===== src/rtl/free_list_ctrl_pkg.sv =====
// Shared rename-stage sizing constants and types for the physical-register free list.
package cpu_design_params;

    localparam int NUM_P_REGS    = 64;
    localparam int NUM_A_REGS    = 32;
    localparam int MAX_FREE_REGS = NUM_P_REGS - NUM_A_REGS;

    typedef logic [5:0] prn_t;
    // 5-bit list index plus a wrap bit, so full and empty are distinguishable
    typedef logic [5:0] fl_ptr_t;

    typedef enum logic {
        RUN     = 1'b0,
        RECOVER = 1'b1
    } fl_state_t;

endpackage


===== src/rtl/free_list_ctrl.sv =====
// Circular free list of physical register numbers: speculative grant to rename,
// reclaim from commit, and head restore to the committed head on flush.
module free_list_ctrl #(
    parameter int NUM_P_REGS = cpu_design_params::NUM_P_REGS,
    parameter int NUM_A_REGS = cpu_design_params::NUM_A_REGS
) (
    input  logic                     clk,
    input  logic                     rst_n,
    input  logic                     alloc_req_i,
    output logic                     alloc_gnt_o,
    output cpu_design_params::prn_t  alloc_preg_o,
    input  logic                     commit_alloc_i,
    input  logic                     release_valid_i,
    input  cpu_design_params::prn_t  release_preg_i,
    input  logic                     flush_i,
    output logic [5:0]               free_cnt_o,
    output logic                     empty_o,
    output logic                     recover_busy_o,
    output logic                     err_o
);
    import cpu_design_params::*;

    localparam int DEPTH = NUM_P_REGS - NUM_A_REGS;
    localparam int IDX_W = $clog2(DEPTH);

    prn_t      free_list [DEPTH];
    fl_ptr_t   head;
    fl_ptr_t   commit_head;
    fl_ptr_t   tail;
    fl_state_t state;
    fl_ptr_t   free_cnt_q;
    logic      err_q;

    fl_ptr_t   com_cnt;
    fl_ptr_t   head_nxt;
    fl_ptr_t   commit_head_nxt;
    fl_ptr_t   tail_nxt;
    logic      rel_ok;
    logic      rel_drop;
    logic      com_ok;
    logic      com_bad;

    always_comb begin
        com_cnt     = tail - commit_head;
        alloc_gnt_o = alloc_req_i & (state == RUN) & ~flush_i & (free_cnt_q != '0);

        // A release can only be legal while some committed entry is outstanding
        rel_drop = release_valid_i & (com_cnt == fl_ptr_t'(DEPTH));
        rel_ok   = release_valid_i & ~rel_drop;
        com_bad  = commit_alloc_i & (commit_head == head);
        com_ok   = commit_alloc_i & ~com_bad;

        tail_nxt        = tail + fl_ptr_t'(rel_ok);
        commit_head_nxt = commit_head + fl_ptr_t'(com_ok);

        // Flush restores to the committed head including this cycle's commit
        if (flush_i) begin
            head_nxt = commit_head_nxt;
        end else begin
            head_nxt = head + fl_ptr_t'(alloc_gnt_o);
        end
    end

    always_ff @(posedge clk or negedge rst_n) begin
        if (!rst_n) begin
            for (int i = 0; i < DEPTH; i++) begin
                free_list[i] <= prn_t'(NUM_A_REGS + i);
            end
            head        <= '0;
            commit_head <= '0;
            tail        <= fl_ptr_t'(DEPTH);
            free_cnt_q  <= fl_ptr_t'(DEPTH);
            err_q       <= 1'b0;
            state       <= RUN;
        end else begin
            if (rel_ok) begin
                free_list[tail[IDX_W-1:0]] <= release_preg_i;
            end
            head        <= head_nxt;
            commit_head <= commit_head_nxt;
            tail        <= tail_nxt;
            free_cnt_q  <= tail_nxt - head_nxt;
            err_q       <= err_q | rel_drop | com_bad;
            case (state)
                RUN:     state <= flush_i ? RECOVER : RUN;
                RECOVER: state <= flush_i ? RECOVER : RUN;
                default: state <= RUN;
            endcase
        end
    end

    assign alloc_preg_o   = free_list[head[IDX_W-1:0]];
    assign free_cnt_o     = free_cnt_q;
    assign empty_o        = (free_cnt_q == '0);
    assign recover_busy_o = (state == RECOVER);
    assign err_o          = err_q;

endmodule

===== config.mk =====
export PLATFORM = ihp-sg13g2
export DESIGN_NAME = free_list_ctrl
export DESIGN_NICKNAME = d
export VERILOG_FILES = /design/src/rtl/free_list_ctrl_pkg.sv /design/src/rtl/free_list_ctrl.sv
export SDC_FILE = /design/constraint.sdc
export NUM_CORES = 1
export LEC_CHECK = 0
export BUFFER_PORTS_ARGS = -buffer_cell sg13g2_buf_2
export CAP_MARGIN = 20
export CORE_ASPECT_RATIO = 0.9
export CORE_MARGIN = 20
export CORE_UTILIZATION = 42
export DETAILED_ROUTE_END_ITERATION = 10
export SYNTH_ARGS = -nofsm -noshare
export SYNTH_HDL_FRONTEND = slang
export SYNTH_SLANG_ARGS = --single-unit

===== constraint.sdc =====
create_clock -name clk -period 2.44 [get_ports clk]
set_clock_uncertainty 0.2 [all_clocks]
set_input_delay 0.488 -clock clk [delete_from_list [all_inputs] [get_ports clk]]
set_output_delay 0.488 -clock clk [all_outputs]
set_load 0.01 [all_outputs]

==> out/results.tsv, run 1 <==
stage	metric	value	unit
clocking	worst skew pair latency	0.30	ns
logic_synthesis	Seq cells post-synth	218	
placement	placed cell areas	0.0204	sq mm
logic_synthesis	Post-Syn Nets	999	
global_routing	initial antenna violation count	0	
floorplanning	FP Rows	53	
timing	Setup violations, final	0	
global_routing	first-pass GRT wire length	59400	um
timing	max-slew violation count	0	
global_routing	largest net degree at the start of global routing	9	
layout	post-route cell area	0.0219	sq mm
logic_synthesis	Syn. warnings	1	
floorplanning	Taps Inserted	0	
drt	ANT nets after route	0	
floorplanning	Core Region	0.0457	sq mm
drt	drt total wl	38800	um
drt	via-per-instance ratio	7.04	
clocking	CTS H-tree depth	2	
layout	# diodes	0	
timing	crit share post-route	0.972	
hold_path	Worst Hold End	free_list[48]$_DFFE_PN1P_	
layout	area grow syn2layout	10.7	%
layout	share of layout cells above drive strength 1	0.0972	
logic_synthesis	Synth Cell Area	0.0198	sq mm
timing	Hold Violations, Final	0	
critical_path	RR Endpoint	free_cnt_o[5]$_DFF_PN1_	
placement	gpl congestion	0.509	
floorplanning	Die Y	246	um
power	Total Power	15.0	mW
floorplanning	die width	269	um
logic_synthesis	ranking of synthesized cells by area	dfrbpq_1 54%, mux4_1 10%, o21ai_1 6.8%	
timing	max-fanout violation count	0	
power	VDD IR max	0.00713	V
clocking	Reg clk slew, reported paths	0.03	ns
placement	DP Wirelength	29400	um
power	P per Cell Area	685	mW/mm^2
critical_path	CP Capture Type	output pin	
drt	First-pass DRT Iterations	5	
clocking	clk buf depth	3	
power	Leak Pwr	1630	nW
critical_path	Worst Path Arrival	1.68	ns
placement	IO Port Bufs	27	
job	Max Cap Viol	0	
clocking	CTS tree	built	
global_routing	vias in the first global route	8275	
critical_path	CP Class	register to output pin	
critical_path	crit path launch type	register	
hold_path	hold path start	free_list[48]$_DFFE_PN1P_	
drt	DRC	0	
critical_path	Reg2Reg Depth	11	
logic_synthesis	cells after synthesis	987	
drt	drt first-iter violations	378	
global_routing	total track usage	0.0765	
logic_synthesis	syn_area_per_cell	20.0	sq um
clocking	CTS Hold Bufs	0	
drt	Metal2 Routed Length	18900	um
timing	Min Clock Period, post-route	2.37	ns
drt	average wire per standard cell	34.9	um
global_routing	grt ovf	0	
clocking	clk sinks	218	
logic_synthesis	Yosys top cell by area	dfrbpq_1	
hold_path	Hold Crit Class	register to register	
floorplanning	Die ar.	0.0660	sq mm
run_status	outcome	finished, final reports clean	
timing	hold slack final	0.0795	ns
hold_path	hold path depth	2	
drt	Metal3 wire len	18800	um
floorplanning	I/O pins	28	
logic_synthesis	post-synthesis cell type count	37	
clocking	CTS root buf	buf_8	
drt	highest metal used	Metal5	
layout	Fill cells	2542	
critical_path	CP required	1.75	ns
timing	RSZ-0062 raised after global routing	true	
timing	highest clock rate	422	MHz
drt	Metal4 WL	982	um
critical_path	CP max FO	6	
layout	Nets	1124	
timing	Worst-Margin Slew	0.486	ns
drt	Via Count	7825	
floorplanning	Starting Density	0.433	
layout	final core utilization	0.479	
logic_synthesis	Seq/Total Area, Yosys	0.541	
critical_path	flop2flop setup slack	0.24	ns
critical_path	worst r2r src	head[0]$_DFF_PN0_	
clocking	CTS Buf Count	33	
timing	Relative slew margins	0.806	
logic_synthesis	top cell type's share of synthesized area	0.541	
[per-stage QoR]
stage / instances / setup TNS, ns / setup WS, ns
finish: 1111 / 0 / 0.0682
global route: 1111 / -0.0564 / -0.0284
detailed placement: 1077 / 0 / 0.108
CTS: 1111 / 0 / 0.0325
floorplan: 987 / 0 / 0.180
global placement: 1077 / 0 / 0.198
[report_power, final]
part | internal (mW) | switching [mW] | total [mW]
registers | 6.95 | 0.571 | 7.52
logic | 2.34 | 2.23 | 4.56
clock network | 1.87 | 1.02 | 2.89
[worst max path at each step]
stage                 startpoint                 endpoint  slack [ns]
2_1_floorplan  head[0]$_DFF_PN0_          alloc_preg_o[1]        0.18
3_3_place_gp      commit_alloc_i  free_cnt_o[5]$_DFF_PN1_        0.20
3_5_place_dp      commit_alloc_i  free_cnt_o[5]$_DFF_PN1_        0.11
4_1_cts        head[0]$_DFF_PN0_          alloc_preg_o[5]        0.03
5_1_grt        head[2]$_DFF_PN0_          alloc_preg_o[3]       -0.03
6_report       head[2]$_DFF_PN0_          alloc_preg_o[4]        0.07
[worst max-delay path, cell delays in order (launching register included)]
cell and delay, ns:
dfrbpq_1 0.25, buf_4 0.16, buf_2 0.15, mux4_1 0.27, mux4_1 0.25, nand2_1 0.12, o21ai_1 0.07, buf_2 0.10
[routing by layer]
layer,global-route usage,up-vias
Metal5,0,-
Metal4,0.0000648,6
Metal2,0.174,3762
Metal1,-,3901
Metal3,0.135,156
[synth_stat cells]
library cell,count
buf_2,2
nand2b_1,3
a21o_2,1
nor2_1,21
mux4_1,54
dfrbpq_1,218
nand3b_1,1
nor4_1,5
and2_1,10
nor2b_1,11
buf_16,2
or4_1,1
a21oi_2,2
buf_4,4
nand2_1,174
nor4_2,2
nor2_2,1
o21ai_1,149
and4_2,1
xor2_1,13
mux2_1,69
inv_4,1
nand3_1,15
or2_1,9
xnor2_1,23
inv_1,44
a22oi_1,1
a221oi_1,7
a21o_1,3
nor3_1,12
and3_1,3
buf_1,78
and4_1,3
a21oi_1,26
buf_8,5
mux2_2,3
nand4_1,10
[placed cells by master (no fill, tap or decap), drive strengths merged, types with 15 or more instances in the layout]
cell / instances
nand3: 15
mux2: 72
nor2: 22
inv: 45
a21oi: 28
nand2: 174
buf: 215
xnor2: 23
dfrbpq: 218
mux4: 54
o21ai: 149
[sequential cells by signal, summed over array words and instances, names as in the netlist]
name            cells
commit_head         6
err_o               1
free_cnt_o          6
free_list         192
head                6
recover_busy_o      1
tail                6
[final cells by class]
class | count | area [sq um] | area share
sequential | 218 | 10700 | 0.488
multi-input combinational | 633 | 7990 | 0.365
timing repair buffer | 181 | 1520 | 0.0696
clock buffer | 34 | 1430 | 0.0655
inverter | 45 | 252 | 0.0115
[kinds of logic (layout without fill, tap and decap cells)]
group / after synthesis / after routing / synth area share
multiplexers: 126 / 126 / 0.171
flip-flops: 218 / 218 / 0.541
buffers and inverters: 136 / 260 / 0.0557
XOR/XNOR: 36 / 36 / 0.0264
AO/OA/AOI/OAI: 189 / 189 / 0.0902
AND/OR/NAND/NOR: 282 / 282 / 0.117
[repair_timing]
item / CTS / global route
pin swaps: 0 / 1
gates resized for setup: 8 / 8
setup buffers: 0 / 0
setup endpoints to repair: 5 / 6
(Power assumes the default switching activity.)
==> inputs of run 2 (changes only) <==
Settings changed: CORE_MARGIN 20 to unset, CORE_UTILIZATION 42 to 45, CTS_CLUSTER_SIZE set to 4.
==> out/results.tsv, run 2 (synthesis results as in run 1) <==
stage	metric	value	unit	change
layout	final core utilization	0.536		was 0.479
critical_path	CP dominant cell by count	mux4_1		
drt	DRC	0		unchanged
floorplanning	I/O pins	28		unchanged
layout	area grow syn2layout	17.4	%	was 10.7%
clocking	Reg clk slew, reported paths	0.02	ns	was 0.03 ns
critical_path	Slowest-stage cell, CP	dfrbpq_2		was mux4_1
drt	Metal4 WL	864	um	was 982 um
layout	Fill cells	2273		was 2542
drt	ANT nets after route	0		unchanged
drt	average wire per standard cell	33.7	um	was 34.9 um
floorplanning	Core Region	0.0433	sq mm	was 0.0457 sq mm
clocking	worst skew pair latency	0.33	ns	was 0.30 ns
clocking	CTS Hold Bufs	0		unchanged
placement	Setup Slack @ Placement	0.182	ns	was 0.108 ns
timing	post-route setup TNS	0	ns	unchanged
floorplanning	die width	256	um	was 269 um
floorplanning	FP Rows	52		was 53
placement	IO Port Bufs	27		unchanged
layout	Nets	1153		was 1124
placement	DP Wirelength	28700	um	was 29400 um
drt	Metal2 Routed Length	19300	um	was 18900 um
critical_path	Reg2Reg Depth	11		unchanged
clocking	CTS tree	built		unchanged
layout	post-route cell area	0.0232	sq mm	was 0.0219 sq mm
job	Max Cap Viol	0		unchanged
floorplanning	Starting Density	0.456		was 0.433
global_routing	first-pass GRT wire length	59100	um	was 59400 um
layout	Reg with most FFs	free_list		unchanged
clocking	clk buf depth	3		unchanged
power	VDD IR max	0.0196	V	was 0.00713 V
drt	drt first-iter violations	341		was 378
run_status	outcome	finished, final reports clean		unchanged
global_routing	initial antenna violation count	0		unchanged
timing	hold slack final	0.0793	ns	was 0.0795 ns
clocking	clk sinks	218		unchanged
placement	placed cell areas	0.0204	sq mm	about the same
critical_path	CP required	1.75	ns	about the same
critical_path	CP Class	register to output pin		unchanged
layout	commonest cells after routing, fill and taps aside	216 x dfrbpq_1, 174 x nand2_1, 149 x o21ai_1, 126 x buf_1, 69 x mux2_1		was 218 x dfrbpq_1, 174 x nand2_1, 149 x o21ai_1, 122 x buf_1, 69 x mux2_1
timing	max-slew violation count	0		unchanged
timing	crit share post-route	0.962		was 0.972
drt	Via Count	7809		was 7825
clocking	CTS root buf	buf_8		unchanged
floorplanning	Die Y	234	um	was 246 um
timing	RSZ-0062 raised after global routing	true		unchanged
layout	# diodes	0		unchanged
clocking	CTS Buf Count	64		was 33
global_routing	total track usage	0.0849		was 0.0765
critical_path	Worst Path Arrival	1.66	ns	was 1.68 ns
drt	Metal3 wire len	18200	um	was 18800 um
layout	most common cell after layout, fill and taps aside	dfrbpq_1		unchanged
power	Leak Pwr	1440	nW	was 1630 nW
timing	highest clock rate	426	MHz	was 422 MHz
global_routing	largest net degree at the start of global routing	9		unchanged
critical_path	crit path launch type	register		unchanged
floorplanning	Taps Inserted	0		unchanged
timing	max-fanout violation count	0		unchanged
global_routing	vias in the first global route	8373		was 8275
critical_path	CP peak stage delay	0.26	ns	was 0.27 ns
floorplanning	Die ar.	0.0598	sq mm	was 0.0660 sq mm
timing	Setup violations, final	0		unchanged
drt	via-per-instance ratio	6.84		was 7.04
global_routing	grt ovf	0		unchanged
timing	Relative slew margins	0.854		was 0.806
clocking	CTS H-tree depth	3		was 2
drt	First-pass DRT Iterations	4		was 5
hold_path	Hold Crit Class	register to register		unchanged
timing	Worst-Margin Slew	0.367	ns	was 0.486 ns
hold_path	hold path depth	2		unchanged
placement	gpl congestion	0.438		was 0.509
timing	Min Clock Period, post-route	2.35	ns	was 2.37 ns
timing	Hold Violations, Final	0		unchanged
critical_path	CP Capture Type	output pin		unchanged
layout	share of layout cells above drive strength 1	0.116		was 0.0972
timing	setup slack after layout	0.0937	ns	was 0.0682 ns
drt	drt total wl	38400	um	was 38800 um
layout	Largest register FFs	192		unchanged
power	P per Cell Area	733	mW/mm^2	was 685 mW/mm^2
critical_path	CP max FO	7		was 6
critical_path	critical path cell sequence	buf_4 -> mux4_1 -> inv_1 -> mux4_1 -> nand2_1 -> o21ai_1 -> buf_2		was buf_4 -> buf_2 -> mux4_1 -> mux4_1 -> nand2_1 -> o21ai_1 -> buf_2
==> run 2: what timing repair did <==
action / CTS / global route
setup endpoints to repair: 6 / 5
setup buffers: 0 / 4
gates resized for setup: 4 / 6
==> run 2: final timing paths <==
path,from,endpoint,slack [ns]
setup / recovery,head[0]$_DFF_PN0_,alloc_preg_o[3],0.09
hold / removal,free_list[168]$_DFFE_PN1P_,free_list[168]$_DFFE_PN1P_,0.08
setup reg to reg,head[2]$_DFF_PN0_,free_cnt_o[4]$_DFF_PN0_,0.23
hold reg to reg,free_list[168]$_DFFE_PN1P_,free_list[168]$_DFFE_PN1P_,0.08
max in group asynchronous,rst_n,free_list[12]$_DFFE_PN1P_,1.10
min in group asynchronous,rst_n,free_list[163]$_DFFE_PN0P_,0.23
==> run 2: area by class of cell <==
| class | count | area [sq um] | share of cell area |
|---|---|---|---|
| flip-flops and latches | 218 | 10700 | 0.461 |
| multi-input cells | 633 | 7980 | 0.344 |
| repair buffers | 179 | 1530 | 0.0659 |
| clock inverters | 1 | 7.26 | 0.000313 |
| clock buffers | 65 | 2750 | 0.119 |
| inverters | 45 | 250 | 0.0108 |
==> run 2: per-layer routing <==
| metal | global-route usage | vias up | share of wire |
|---|---|---|---|
| Metal1 | - | 3962 | - |
| Metal3 | 0.144 | 124 | 0.47 |
| Metal2 | 0.199 | 3721 | 0.50 |
| Metal5 | 0 | - | 0.00049 |
| Metal4 | 0.00145 | 2 | 0.022 |
==> run 2: per-stage QoR <==
step           total power [mW]  std cells
2_1_floorplan              10.8        987
3_3_place_gp               12.0       1071
3_5_place_dp               12.1       1071
4_1_cts                    17.0       1137
5_1_grt                    17.7       1141
6_report                   17.0       1141
==> run 2: critical path: cells and delay by family (launching register included) <==
kind / cells / cell delay, ns
compound gates: 1 / 0.12
buf+inv: 3 / 0.39
flops: 1 / 0.26
mux: 2 / 0.43
simple gates: 1 / 0.12
==> run 2: power breakdown <==
part,internal [mW],switching (mW),total [mW]
Sequential,6.96,0.597,7.56
Clock,3.57,1.35,4.92
Combinational,2.36,2.16,4.52
Total,12.9,4.11,17.0
==> inputs of run 3 (changes only) <==
==> constraint.sdc (replaced) <==
create_clock -name clk -period 2.44 [get_ports clk]
set_clock_uncertainty 0.2 [all_clocks]
set_input_delay 0.244 -clock clk [delete_from_list [all_inputs] [get_ports clk]]
set_output_delay 0.244 -clock clk [all_outputs]
set_load 0.01 [all_outputs]
==> out/results.tsv, run 3 (synthesis results as in run 1) <==
stage	metric	value	unit	change
critical_path	critical path cell sequence	buf_1 -> buf_8 -> buf_2 -> mux4_1 -> mux4_1 -> and2_1 -> a21oi_1 -> buf_2		was buf_4 -> mux4_1 -> inv_1 -> mux4_1 -> nand2_1 -> o21ai_1 -> buf_2
clocking	CTS H-tree depth	3		unchanged
timing	Worst-Margin Slew	0.546	ns	was 0.367 ns
critical_path	CP peak stage delay	0.33	ns	was 0.26 ns
floorplanning	I/O pins	28		unchanged
power	internal cell power	12.8	mW	was 12.9 mW
global_routing	first-pass GRT wire length	59700	um	was 59100 um
layout	Reg with most FFs	free_list		unchanged
floorplanning	Core Region	0.0433	sq mm	unchanged
global_routing	total track usage	0.0865		was 0.0849
clocking	CTS root buf	buf_8		unchanged
drt	First-pass DRT Iterations	5		was 4
critical_path	Slowest-stage cell, CP	mux4_1		was dfrbpq_2
drt	ANT nets after route	0		unchanged
global_routing	largest net degree at the start of global routing	9		unchanged
clocking	worst skew pair latency	0.33	ns	about the same
critical_path	RR Endpoint	free_cnt_o[5]$_DFF_PN1_		was free_cnt_o[4]$_DFF_PN0_
timing	RSZ-0062 raised after global routing	false		was true
timing	max-fanout violation count	0		unchanged
global_routing	vias in the first global route	8346		was 8373
critical_path	flop2flop setup slack	0.18	ns	was 0.23 ns
power	VDD IR max	0.0128	V	was 0.0196 V
timing	Relative slew margins	0.782		was 0.854
layout	commonest cells after routing, fill and taps aside	217 x dfrbpq_1, 174 x nand2_1, 149 x o21ai_1, 130 x buf_1, 69 x mux2_1		was 216 x dfrbpq_1, 174 x nand2_1, 149 x o21ai_1, 126 x buf_1, 69 x mux2_1
critical_path	crit path launch type	register		unchanged
layout	Final Non-Filler Cells	1142		was 1141
clocking	Setup Buffers After CTS	0		unchanged
drt	average wire per standard cell	34.1	um	was 33.7 um
clocking	CTS Buf Count	64		unchanged
timing	Setup violations, final	0		unchanged
drt	DRC	0		unchanged
clocking	Reg clk slew, reported paths	0.02	ns	about the same
power	switching component of the power	4.14	mW	was 4.11 mW
critical_path	CP Class	register to output pin		unchanged
placement	gpl congestion	0.446		was 0.438
timing	crit share post-route	0.941		was 0.962
power	Clk network pwr share	0.292		was 0.290
layout	Nets	1154		was 1153
floorplanning	Die ar.	0.0598	sq mm	unchanged
clocking	clk buf depth	3		unchanged
hold_path	Hold Crit Class	input pin to asynchronous set/reset pin		was register to register
layout	Largest register FFs	192		unchanged
placement	dpl cells	1067		was 1071
floorplanning	FP Rows	52		unchanged
timing	highest clock rate	436	MHz	was 426 MHz
job	Max Cap Viol	0		unchanged
critical_path	Worst Path Arrival	1.85	ns	was 1.66 ns
global_routing	initial antenna violation count	0		unchanged
clocking	CTS tree	built		unchanged
drt	via-per-instance ratio	6.96		was 6.84
placement	Setup Slack @ Placement	0.214	ns	was 0.182 ns
timing	Hold Violations, Final	0		unchanged
floorplanning	Starting Density	0.456		unchanged
floorplanning	Die Y	234	um	unchanged
critical_path	CP max FO	8		was 7
drt	drt first-iter violations	509		was 341
floorplanning	die width	256	um	unchanged
floorplanning	Taps Inserted	0		unchanged
power	Gate power share	0.262		was 0.266
layout	share of layout cells above drive strength 1	0.104		was 0.116
layout	area grow syn2layout	17.2	%	was 17.4%
power	Leak Pwr	1440	nW	about the same
drt	drt total wl	38900	um	was 38400 um
timing	Min Clock Period, post-route	2.30	ns	was 2.35 ns
critical_path	worst r2r src	commit_head[1]$_DFF_PN0_		was head[2]$_DFF_PN0_
drt	Via Count	7952		was 7809
timing	max-slew violation count	0		unchanged
timing	hold slack final	0.0652	ns	was 0.0793 ns
critical_path	CP required	2.00	ns	was 1.75 ns
placement	IO Port Bufs	27		unchanged
clocking	clk sinks	218		unchanged
power	Sw Ratio	0.244		was 0.242
power	sequential share of power	0.446		was 0.445
placement	DP Wirelength	29000	um	was 28700 um
critical_path	Reg2Reg Depth	9		was 11
layout	# diodes	0		unchanged
run_status	outcome	finished, final reports clean		unchanged
layout	Fill cells	2281		was 2273
layout	most common cell after layout, fill and taps aside	dfrbpq_1		unchanged
global_routing	grt ovf	0		unchanged
critical_path	CP Capture Type	output pin		unchanged
power	P per Cell Area	732	mW/mm^2	was 733 mW/mm^2
timing	post-route setup TNS	0	ns	unchanged
timing	setup slack after layout	0.145	ns	was 0.0937 ns
==> run 3: cell types whose count changed in the layout (fill, tap and decap cells not counted) <==
cell	change
buf_2	-2
buf_8	-6
buf_1	+4
dfrbpq_1	+1
buf_4	-4
dlygate4sd3_1	+9
dfrbpq_2	-1
==> run 3: final cells by class <==
cell class / count / area, sq um / share of cell area
timing repair buffer: 180 / 1490 / 0.0643
clock buffer: 65 / 2750 / 0.119
inverter: 45 / 250 / 0.0108
clock inverter: 1 / 7.26 / 0.000313
sequential: 218 / 10700 / 0.461
multi-input combinational: 633 / 7980 / 0.344
==> run 3: routing by layer <==
layer,GRT usage,up-vias,wire length [um]
Metal1,-,3978,-
Metal5,0,-,16
Metal2,0.200,3821,19300
Metal3,0.150,148,18700
Metal4,0.000435,5,844
==> run 3: worst max path at each step <==
stage,from,end,cells after the start
floorplan,head[0]$_DFF_PN0_,alloc_preg_o[1],7
global placement,commit_head[1]$_DFF_PN0_,free_cnt_o[5]$_DFF_PN1_,9
detailed placement,commit_head[1]$_DFF_PN0_,free_cnt_o[5]$_DFF_PN1_,9
CTS,head[2]$_DFF_PN0_,alloc_preg_o[0],7
global route,free_cnt_o[4]$_DFF_PN0_,free_cnt_o[5]$_DFF_PN1_,9
finish,head[0]$_DFF_PN0_,alloc_preg_o[5],8
==> run 3: stage by stage <==
stage,power [mW],cell area [sq um],utilization
floorplan,10.8,19800,-
global placement,11.9,20200,0.467
detailed placement,12.0,20200,0.467
CTS,16.9,23100,0.534
global route,17.6,23200,0.535
finish,17.0,23200,0.535
==> run 3: timing repair <==
action                                 4_1_cts  5_1_grt
hold buffers                                 9        0
endpoints found under the hold margin       29        0
gates resized for setup                      4        6
setup endpoints to repair                    6        6
==> run 3: critical path, delay by kind of cell (launching register included) <==
kind	cells	cell delay, ns
simple gates	1	0.08
compound gates	1	0.11
mux	2	0.55
flops	1	0.23
buf+inv	4	0.55
==> run 3: power by group through the flow <==
stage	clock (mW)	combinational, mW	sequential [mW]
global route	5.12	4.80	7.68
CTS	4.95	4.43	7.56
detailed placement	0	4.38	7.59
floorplan	0	3.50	7.33
finish	4.95	4.45	7.56
global placement	0	4.32	7.57
